**src/rtl/hamming_enc_sched.sv**
```systemverilog
// Round-robin scheduler sharing one Hamming(16,11) SECDED encoder between two
// 11-bit requesters, with a registered valid/ready codeword output stage.

module hamming_enc_core (
  input  logic        enc_en,
  input  logic [0:10] data,
  output logic [0:15] code
);
  logic       p1, p2, p4, p8;
  logic [0:14] hcode;

  // Parity bit at position 2^k covers every position whose index has bit k set
  always_comb begin
    p1    = data[0] ^ data[1] ^ data[3] ^ data[4] ^ data[6] ^ data[8] ^ data[10];
    p2    = data[0] ^ data[2] ^ data[3] ^ data[5] ^ data[6] ^ data[9] ^ data[10];
    p4    = data[1] ^ data[2] ^ data[3] ^ data[7] ^ data[8] ^ data[9] ^ data[10];
    p8    = ^data[4:10];
    hcode = {p1, p2, data[0], p4, data[1:3], p8, data[4:10]};
    code  = enc_en ? {hcode, ^hcode} : 16'h0000;
  end
endmodule

module hamming_enc_sched #(
  parameter int unsigned CNT_W = 16
) (
  input  logic             clk,
  input  logic             rst,
  input  logic             en,
  input  logic             in0_valid,
  input  logic [10:0]      in0_data,
  output logic             in0_ready,
  input  logic             in1_valid,
  input  logic [10:0]      in1_data,
  output logic             in1_ready,
  output logic             out_valid,
  input  logic             out_ready,
  output logic [15:0]      out_code,
  output logic             out_src,
  output logic [CNT_W-1:0] word_cnt
);
  localparam int unsigned DATA_W = 11;
  localparam int unsigned CODE_W = 16;

  typedef enum logic [1:0] {
    IDLE = 2'd0,
    ENC  = 2'd1,
    OUT  = 2'd2
  } state_t;

  state_t              state, next_state;
  logic                last_grant;
  logic                grant;
  logic                accept;
  logic                enc_en;
  logic [DATA_W-1:0]   hold_data;
  logic                hold_src;
  logic [CODE_W-1:0]   enc_code;

  // On a tie the requester that did not win last time is granted
  always_comb begin
    if (in0_valid && in1_valid) grant = ~last_grant;
    else                        grant = in1_valid;
    accept    = (state == IDLE) && en && (in0_valid || in1_valid) && !rst;
    in0_ready = accept && !grant;
    in1_ready = accept && grant;
  end

  always_ff @(posedge clk) begin
    if (rst) state <= IDLE;
    else     state <= next_state;
  end

  always_comb begin
    next_state = state;
    enc_en     = 1'b0;
    case (state)
      IDLE: if (accept) next_state = ENC;
      ENC: begin
        enc_en     = 1'b1;
        next_state = OUT;
      end
      OUT:  if (out_ready) next_state = IDLE;
      default: next_state = IDLE;
    endcase
  end

  hamming_enc_core u_enc (
    .enc_en (enc_en),
    .data   (hold_data),
    .code   (enc_code)
  );

  // Hold register, output stage and saturating handoff counter
  always_ff @(posedge clk) begin
    if (rst) begin
      last_grant <= 1'b1;
      hold_data  <= '0;
      hold_src   <= 1'b0;
      out_valid  <= 1'b0;
      out_code   <= '0;
      out_src    <= 1'b0;
      word_cnt   <= '0;
    end else begin
      if (accept) begin
        hold_data  <= grant ? in1_data : in0_data;
        hold_src   <= grant;
        last_grant <= grant;
      end
      if (state == ENC) begin
        out_code  <= enc_code;
        out_src   <= hold_src;
        out_valid <= 1'b1;
      end
      if ((state == OUT) && out_ready) begin
        out_valid <= 1'b0;
        if (word_cnt != {CNT_W{1'b1}}) word_cnt <= word_cnt + CNT_W'(1);
      end
    end
  end
endmodule

```
**config.mk**
```make
export PLATFORM = ihp-sg13g2
export DESIGN_NAME = hamming_enc_sched
export DESIGN_NICKNAME = d
export VERILOG_FILES = /design/src/rtl/hamming_enc_sched.sv
export SDC_FILE = /design/constraint.sdc
export NUM_CORES = 1
export LEC_CHECK = 0
export ABC_AREA = 1
export BUFFER_PORTS_ARGS = -buffer_cell sg13g2_buf_2
export CORE_ASPECT_RATIO = 0.7
export CORE_MARGIN = 35
export CORE_UTILIZATION = 39
export DETAILED_ROUTE_END_ITERATION = 6
export SLEW_MARGIN = 15
export SYNTH_ARGS = -nofsm -noshare
export SYNTH_HDL_FRONTEND = slang
export SYNTH_HIERARCHICAL = 1
export SYNTH_SLANG_ARGS = --single-unit
export TNS_END_PERCENT = 5
```
**constraint.sdc**
```tcl
create_clock -name clk -period 2.5 [get_ports clk]
set_input_delay 0.125 -clock clk [delete_from_list [all_inputs] [get_ports clk]]
set_output_delay 0.125 -clock clk [all_outputs]
set_load 0.01 [all_outputs]
```
==> run metrics, run 1 <==
Rel. slew slack 89.6%; CTS-repair resized insts 0; sequential cell area fraction in the yosys report around 48%; Yosys Warn Count 4; Layout Cells excl Fill about 480; Final setup viols 0; synthesized area around 5000 sq um; Core Region between 10000 and 15000 sq um; total track usage 4.24%; Mapped Cells between 300 and 400; Design Power around 0.0016 W; Via density between 5 and 6; Hold Path Class in2reg; routed wire length 10.8 mm; max-fanout violation count 0; initial antenna violation count 0; DR iter-0 viols 97; critical path class reg2reg; number of synthesized register bits between 40 and 50; Worst-Margin Slew ~0.26 ns; Die Width about 210 microns; ant diodes 0; Clock Skew 0.00511 ns; clock slew at the register clock pins of the worst setup and hold paths roughly 0.05 ns; power density relative to cell area 262 nW/um^2; WL/cell approximately 23 microns; # hold bufs at CTS 0; CTS tree built; largest net degree at the start of global routing 9; share of cells above drive strength 1 about a fifth; CTS buffer count 9; post-placement cell count roughly 460; max cap viols 0; chip height ~160 microns; Remaining DRCs 0; Tcrit/Tclk final 80.1%; Worst EP arrival 2.12 ns; mean post-synth cell area between 10 and 15 sq um; crit-path max FO 8; commonest cells after routing, fill and taps aside buf_2 (63), inv_1 (59), nand2_1 (54); Pleak 401 nW; Worst-Skew Late Latency 0.24 ns; row count 24; crit end category flop; leading cell type in the layout, fill and taps excluded buf_2; unrepaired setup endpoints after global routing no; H-tree levels 3; vias in the first global route about 2500; Unique masters post-synth 25; total die area 33800 sq um; Hold Violations, Final 0; Setup crit start kind flop; Fmax achieved 0.499 GHz; maximum vdd drop between 4 and 5 mV; final net count around 500; port bufs 63; io pins 64; maximum clock path buffer count 2; Vias roughly 2400; tap cells 0; Hold Slack 0.0584 ns; first-pass GRT wire length 15.9 mm; setup TNS 0 ns; CTS Sinks 49; remaining antenna violation count after routing 0; reg-to-reg slack, setup around 0.5 ns; Pins Over Slew Limit 0; Tmin final roughly 2.0 ns; P&R area growth vs syn 22.2%; CP required ~2.6 ns; DP HPWL roughly 8.8 mm; Overflow after GRT 0; Initial Util between 40% and 50%; DRT Pass-1 Iters 4; clk root buf buf_4; GP Congestion 0.508; status complete, no violations; Post-CTS Setup Repair Bufs 0
## per-stage QoR
stage | utilization [%] | setup slack (ns) | instance area (sq um)
after floorplan | - | 0.991 | 5340
after global placement | 48.5 | 0.689 | 5930
after detailed placement | 48.5 | 0.524 | 5930
after CTS | 49.9 | 0.508 | 6100
after global routing | 49.9 | 0.307 | 6100
final | 49.9 | 0.497 | 6100
## path summary, 6_finish.rpt
check / startpoint / to / cells after the start
max: word_cnt[0] / word_cnt[8] / 11
min: in1_data[10] / hold_data[10] / 3
max reg2reg: word_cnt[0] / word_cnt[8] / 11
min reg2reg: hold_src / out_src / 2
## sequential cells by signal, summed over array words and instances (netlist names)
name        cells
hold_src        1
out_valid       1
state           2
word_cnt       16
out_src         1
hold_data      11
last_grant      1
out_code       16
## per-layer routing
metal	track usage (%)	vias to the layer above	wire length, microns
Metal1	-	1352	-
Metal2	9.60	1055	5370
Metal3	7.56	37	5260
Metal4	0	0	194
Metal5	0	-	0
## power by group
part	switching (W)	total (W)	internal (W)
combinational	0.0000961	0.000166	0.0000703
clock	0.000180	0.000321	0.000141
sequential	0.0000172	0.00111	0.00109
total	0.000293	0.00160	0.00131
## final cells by class
class,instances,area [sq um]
clock buffer,9,131
clock inverter,7,38.1
sequential,49,2400
timing repair buffer,84,724
tie,49,356
inverter,53,290
multi-input combinational,224,2160
fill,758,6140
## logic make-up (layout without fill, tap and decap cells)
| kind of cell | count (synthesis) | after routing | synth area share (%) |
|---|---|---|---|
| other | 1 | 49 | 0.145 |
| AND/OR/NAND/NOR | 119 | 119 | 20.4 |
| AO/OA/AOI/OAI | 77 | 77 | 14.7 |
| XOR/XNOR | 28 | 28 | 8.14 |
| buffers and inverters | 68 | 153 | 8.50 |
| flip-flops | 49 | 49 | 48.1 |
## critical path, stage by stage (launching register included)
cell and delay (ns):
dfrbpq_1 0.22, nand2_2 0.09, nor3_2 0.18, nand4_1 0.25
nor3_2 0.18, nand3_1 0.20, nor3_2 0.12, nand3_1 0.21
buf_1 0.21, nand2_2 0.10, nand2_1 0.07, a21oi_1 0.07
## synth_stat cells
library cell | instances | share of area, %
nor2_1 | 16 | 2.3
nor2_2 | 1 | 0.22
inv_2 | 1 | 0.15
buf_1 | 12 | 1.7
a22oi_1 | 8 | 1.7
xnor2_1 | 24 | 7.0
a21oi_1 | 45 | 8.2
dfrbpq_1 | 49 | 48
buf_4 | 1 | 0.29
nand3_1 | 20 | 3.6
nor2b_1 | 6 | 1.1
tiehi | 1 | 0.15
nor4_2 | 1 | 0.44
nand2_1 | 54 | 7.8
xor2_1 | 4 | 1.2
buf_8 | 1 | 0.47
nand4_1 | 3 | 0.65
buf_2 | 1 | 0.18
a21oi_2 | 1 | 0.29
nor3_1 | 4 | 0.73
a221oi_1 | 3 | 0.87
nor3_2 | 4 | 1.3
o21ai_1 | 20 | 3.6
inv_1 | 52 | 5.7
nand2_2 | 10 | 2.2
(Power assumes the default switching activity.)
==> inputs of run 2 (changes only) <==
==> constraint.sdc (replaced) <==
create_clock -name clk -period 1.7 [get_ports clk]
set_input_delay 0.085 -clock clk [delete_from_list [all_inputs] [get_ports clk]]
set_output_delay 0.085 -clock clk [all_outputs]
set_load 0.01 [all_outputs]
==> run 2 against run 1 <==
  * Non-clock buffer count increased by 11
  * Global-route usage increased by 0.18 points
  * Worst setup slack got worse by 0.38 ns
  * Clock skew about the same
  * Wire length increased by 2.1%
  * Combinational power increased by 51%
  * Register-to-register slack got worse by 0.38 ns
==> run metrics, run 2 (same netlist as run 1, synthesis figures left out) <==
status complete, no violations; Rel. slew slack 86.7% (-2.9 points); H-tree levels 3 (unchanged); total track usage 4.42% (+0.18 points); P&R area growth vs syn 24.2%; Setup crit start kind flop; Final setup viols 0 (unchanged); top routing layer in use Metal4; CTS buffer count 9 (unchanged); Clock Skew 0.00491 ns (-0.000204 ns); flip-flop and latch area 2400 sq um (+0.15%); final net count 509 (+2.2%); unrepaired setup endpoints after global routing yes; DP HPWL 9.19 mm (+4.3%); clk root buf buf_4; Fmax achieved 0.633 GHz (+27%); Worst EP arrival 1.70 ns (-0.42 ns); CP required 1.82 ns (-0.80 ns); max cap viols 0 (unchanged); Layout Cells excl Fill 486 (+2.3%); Hold Path Class in2reg; initial antenna violation count 0 (unchanged); area taken by multi-input logic gates 2160 sq um (+0.17%); Design Power 0.00235 W (+47%); Tcrit/Tclk final 92.9% (+13 points); clock slew at the register clock pins of the worst setup and hold paths 0.05 ns (about the same); ant diodes 0 (unchanged); first-pass GRT wire length 16.7 mm (+4.9%); Final WS setup 0.121 ns (-0.376 ns); setup TNS 0 ns (unchanged); routed wire length 11.1 mm (+2.1%); DRT Pass-1 Iters 4 (unchanged); Initial Util 40.8% (unchanged); Worst-Skew Late Latency 0.24 ns (about the same); Remaining DRCs 0 (unchanged); crit-path max FO 4 (-4); WL/cell 22.7 microns (-0.17%); Die Width 205 microns (unchanged); maximum clock path buffer count 2 (unchanged); routed wire length on Metal4 151 microns (-22%); critical path class reg2reg; GP Congestion 0.510 (+0.39%); leading registers by flop count out_code: 16 flops, word_cnt: 16 flops, hold_data: 11 flops; share of cells above drive strength 1 19.8% (+0.81 points); Tmin final 1.58 ns (-0.424 ns); Pleak 392 nW (-2.1%); CTS Sinks 49 (unchanged); row count 24 (unchanged); # fillers 757 (-0.13%); Hold Violations, Final 0 (unchanged); chip height 165 microns (unchanged); Overflow after GRT 0 (unchanged); total die area 33800 sq um (unchanged); Core Region 12200 sq um (unchanged); Pins Over Slew Limit 0 (unchanged); routed wl Metal3 5.35 mm (+1.7%); max-fanout violation count 0 (unchanged); Via density 5.10 (-0.86%); DR iter-0 viols 128 (+32%); io pins 64 (unchanged); commonest cells after routing, fill and taps aside buf_2 (66), inv_1 (59), nand2_1 (54); Worst-Margin Slew 0.333 ns (+0.0734 ns); Hold Slack 0.0280 ns (-0.0305 ns); DP Worst Slack -0.0785 ns (-0.602 ns); tap cells 0 (unchanged); power density relative to cell area 379 nW/um^2 (+45%); vias in the first global route 2561 (+4.4%); CTS tree built; wl on Metal2 5.55 mm (+3.5%); post-placement cell count 463 (+0.87%); crit end category flop; port bufs 63 (unchanged); Vias 2479 (+1.4%); largest net degree at the start of global routing 9 (unchanged); maximum vdd drop 11.4 mV (+160%); remaining antenna violation count after routing 0 (unchanged); leading cell type in the layout, fill and taps excluded buf_2
==> run 2: repair_timing <==
action	4_1_cts	5_1_grt
hold buffers	0	1
resized for setup	0	4
gates cloned	0	0
pin swaps	1	2
setup buffers	2	4
hold endpoints to repair	0	1
endpoints found under the setup margin	11	17
==> run 2: cell type report <==
cell class | instances | share of cell area (%)
flip-flops and latches | 49 | 38.8
clock buffers | 9 | 2.11
tie cells | 49 | 5.73
repair buffers | 95 | 13.2
multi-input cells | 224 | 34.9
inverters | 53 | 4.68
clock inverters | 7 | 0.614
==> run 2: report_power, final <==
group	internal (W)	switching [W]
Combinational	0.000106	0.000144
Sequential	0.00161	0.0000261
Clock	0.000207	0.000257
Total	0.00192	0.000427
==> run 2: worst paths after layout <==
kind	from	endpoint	slack (ns)	depth (start not counted)
setup reg to reg	word_cnt[0]	word_cnt[2]	0.12	11
hold / removal	in0_data[5]	hold_data[5]	0.03	3
setup / recovery	word_cnt[0]	word_cnt[2]	0.12	11
hold reg to reg	hold_src	out_src	0.30	2
==> run 2: worst max-delay path, stage by stage (launching register included) <==
cell and delay, ns:
dfrbpq_2 0.21, nand2_2 0.07, nor3_2 0.11, nand4_1 0.11, buf_2 0.11, nor3_2 0.14, nand4_1 0.27, nor3_1 0.15
nand3_1 0.15, nand2_1 0.06, nand2_1 0.05, nor2b_1 0.05
==> run 2: metrics by stage <==
stage | utilization [%] | instance area [sq um]
2_1_floorplan | - | 5340
3_3_place_gp | 48.7 | 5960
5_1_grt | 50.7 | 6200
6_report | 50.7 | 6200
3_5_place_dp | 48.7 | 5960
4_1_cts | 50.2 | 6150
==> run 2: layer usage <==
metal | global-route usage (%) | up-vias
Metal5 | 0 | -
Metal4 | 0 | 0
Metal3 | 7.68 | 27
Metal2 | 10.3 | 1076
Metal1 | - | 1376
==> inputs of run 3 (changes only) <==
--- a/config.mk
+++ b/config.mk
@@ -7,10 +7,13 @@
 export LEC_CHECK = 0
 export ABC_AREA = 1
 export BUFFER_PORTS_ARGS = -buffer_cell sg13g2_buf_2
+export CELL_PAD_IN_SITES_DETAIL_PLACEMENT = 0
+export CELL_PAD_IN_SITES_GLOBAL_PLACEMENT = 2
 export CORE_ASPECT_RATIO = 0.7
 export CORE_MARGIN = 35
-export CORE_UTILIZATION = 39
+export CORE_UTILIZATION = 31
 export DETAILED_ROUTE_END_ITERATION = 6
+export PLACE_DENSITY_LB_ADDON = 0.1
 export SLEW_MARGIN = 15
 export SYNTH_ARGS = -nofsm -noshare
 export SYNTH_HDL_FRONTEND = slang
==> run 3 against run 2 <==
  * Combinational power about the same
  * Sequential cell count unchanged
  * Clock skew fell by 0.0016 ns
  * First-iteration DRC count shrank 47%
  * Via count decreased by 1.8%
  * Worst setup slack about the same
  * Largest power group unchanged
  * Wire length increased by 6.1%
  * Critical path type unchanged
  * Non-clock buffer count rose by 2
  * Cell area is 1.6% higher
  * Register-to-register slack is essentially flat
  * Clock power increased by 55%
==> run metrics, run 3 (same netlist as run 1, synthesis figures left out) <==
Core Region 15400 sq um (+26%); first-pass GRT wire length 17.8 mm (+6.7%); status complete, no violations; maximum vdd drop 8.59 mV (-24%); io pins 64 (unchanged); Via density 4.99 (-2.2%); tap cells 0 (unchanged); Remaining DRCs 0 (unchanged); maximum clock path buffer count 2 (unchanged); ant diodes 0 (unchanged); clock slew at the register clock pins of the worst setup and hold paths 0.03 ns (-0.02 ns); Fmax achieved 0.633 GHz (about the same); Hold Path Class in2reg; port bufs 63 (unchanged); leading cell type in the layout, fill and taps excluded buf_2; DP HPWL 9.60 mm (+4.4%); leading registers by flop count out_code: 16 flops, word_cnt: 16 flops, hold_data: 11 flops; Final setup viols 0 (unchanged); # fillers 1040 (+37%); remaining antenna violation count after routing 0 (unchanged); DR iter-0 viols 68 (-47%); max-fanout violation count 0 (unchanged); Pleak 582 nW (+48%); Setup crit start kind flop; largest net degree at the start of global routing 9 (unchanged); total track usage 4.14% (-0.28 points); unrepaired setup endpoints after global routing yes; post-route cell area 6300 sq um (+1.6%); initial antenna violation count 0 (unchanged); CTS tree built; total die area 39100 sq um (+16%); Clock Skew 0.00330 ns (-0.00161 ns); CTS buffer count 9 (unchanged); post-placement cell count 468 (+1.1%); Worst EP arrival 1.63 ns (-0.07 ns); Initial Util 32.4% (-8.4 points); Pins Over Slew Limit 0 (unchanged); WL/cell 24.0 microns (+5.7%); placed cell areas 6000 sq um (+0.61%); P&R area growth vs syn 26.2%; vias in the first global route 2784 (+8.7%); Overflow after GRT 0 (unchanged); Worst-Skew Late Latency 0.18 ns (-0.06 ns); clk root buf buf_8; commonest cells after routing, fill and taps aside buf_2 (64), inv_1 (59), nand2_1 (53); routed wire length 11.7 mm (+6.1%); power density relative to cell area 415 nW/um^2 (+9.4%); Rel. slew slack 90.7% (+4.0 points); Vias 2435 (-1.8%); crit-path max FO 7 (+3); critical path class reg2reg; row count 27 (+13%); setup TNS 0 ns (unchanged); Die Width 222 microns (+8.0%); final net count 511 (+0.39%); Tcrit/Tclk final 92.9% (about the same); Tmin final 1.58 ns (+0.000475 ns); share of cells above drive strength 1 19.9% (+0.12 points); crit end category flop; DRT Pass-1 Iters 4 (unchanged); chip height 176 microns (+7.0%); H-tree levels 3 (unchanged); Layout Cells excl Fill 488 (+0.41%); max cap viols 0 (unchanged); CP required 1.75 ns (-0.07 ns); flip-flop and latch area 2400 sq um (unchanged); Hold Violations, Final 0 (unchanged); CTS Sinks 49 (unchanged); Worst-Margin Slew 0.234 ns (-0.0995 ns); GP Congestion 0.513 (+0.53%); area taken by multi-input logic gates 2170 sq um (+0.42%); # hold bufs at CTS 0 (unchanged)
run 3: area by class of cell:
class,count,area share [%]
inverters,53,4.61
flip-flops and latches,49,38.2
clock inverters,7,0.605
repair buffers,97,13.1
clock buffers,9,3.37
multi-input cells,224,34.5
tie cells,49,5.64
run 3: stage by stage:
| stage | total power [W] | utilization (%) | setup WS, ns | hold WS [ns] |
|---|---|---|---|---|
| after floorplan | 0.00182 | - | 0.191 | 0.199 |
| after global placement | 0.00191 | 38.9 | 0.135 | 0.267 |
| after detailed placement | 0.00191 | 38.9 | 0.0209 | 0.267 |
| after CTS | 0.00265 | 40.5 | 0.0108 | 0.0662 |
| after global routing | 0.00272 | 40.8 | -0.0771 | 0.0723 |
| final | 0.00261 | 40.8 | 0.121 | 0.0838 |
run 3: timing repair:
action | in CTS | in global routing
gates resized for setup | 0 | 7
setup buffers | 0 | 4
setup endpoints to repair | 0 | 13
run 3: worst max-delay path, cell delays in order (launching register included):
cell	delay [ns]
dfrbpq_2	0.20
nand2_2	0.07
nor3_2	0.08
nand4_1	0.18
nor3_2	0.17
nand3_1	0.15
nor3_2	0.11
nand3_1	0.17
buf_1	0.11
nand2_2	0.07
nand2_1	0.08
a21oi_2	0.07
run 3: final timing paths:
kind | from | to | slack [ns] | depth (start not counted)
worst min register to register | hold_src | out_src | 0.30 | 2
worst max register to register | word_cnt[0] | word_cnt[12] | 0.12 | 11
worst max-delay path | word_cnt[0] | word_cnt[12] | 0.12 | 11
worst min-delay path | in0_data[0] | hold_data[0] | 0.08 | 3
run 3: power breakdown:
| group | switching (W) | internal (W) |
|---|---|---|
| clock | 0.000320 | 0.000402 |
| combinational | 0.000144 | 0.000105 |
| sequential | 0.0000262 | 0.00162 |
| total | 0.000490 | 0.00212 |
run 3: layer usage:
| layer | vias up | wire (microns) | track usage [%] |
|---|---|---|---|
| Metal2 | 1045 | 5130 | 8.10 |
| Metal5 | - | 0 | 0 |
| Metal4 | 0 | 56 | 0 |
| Metal3 | 11 | 6550 | 8.37 |
| Metal1 | 1379 | - | - |
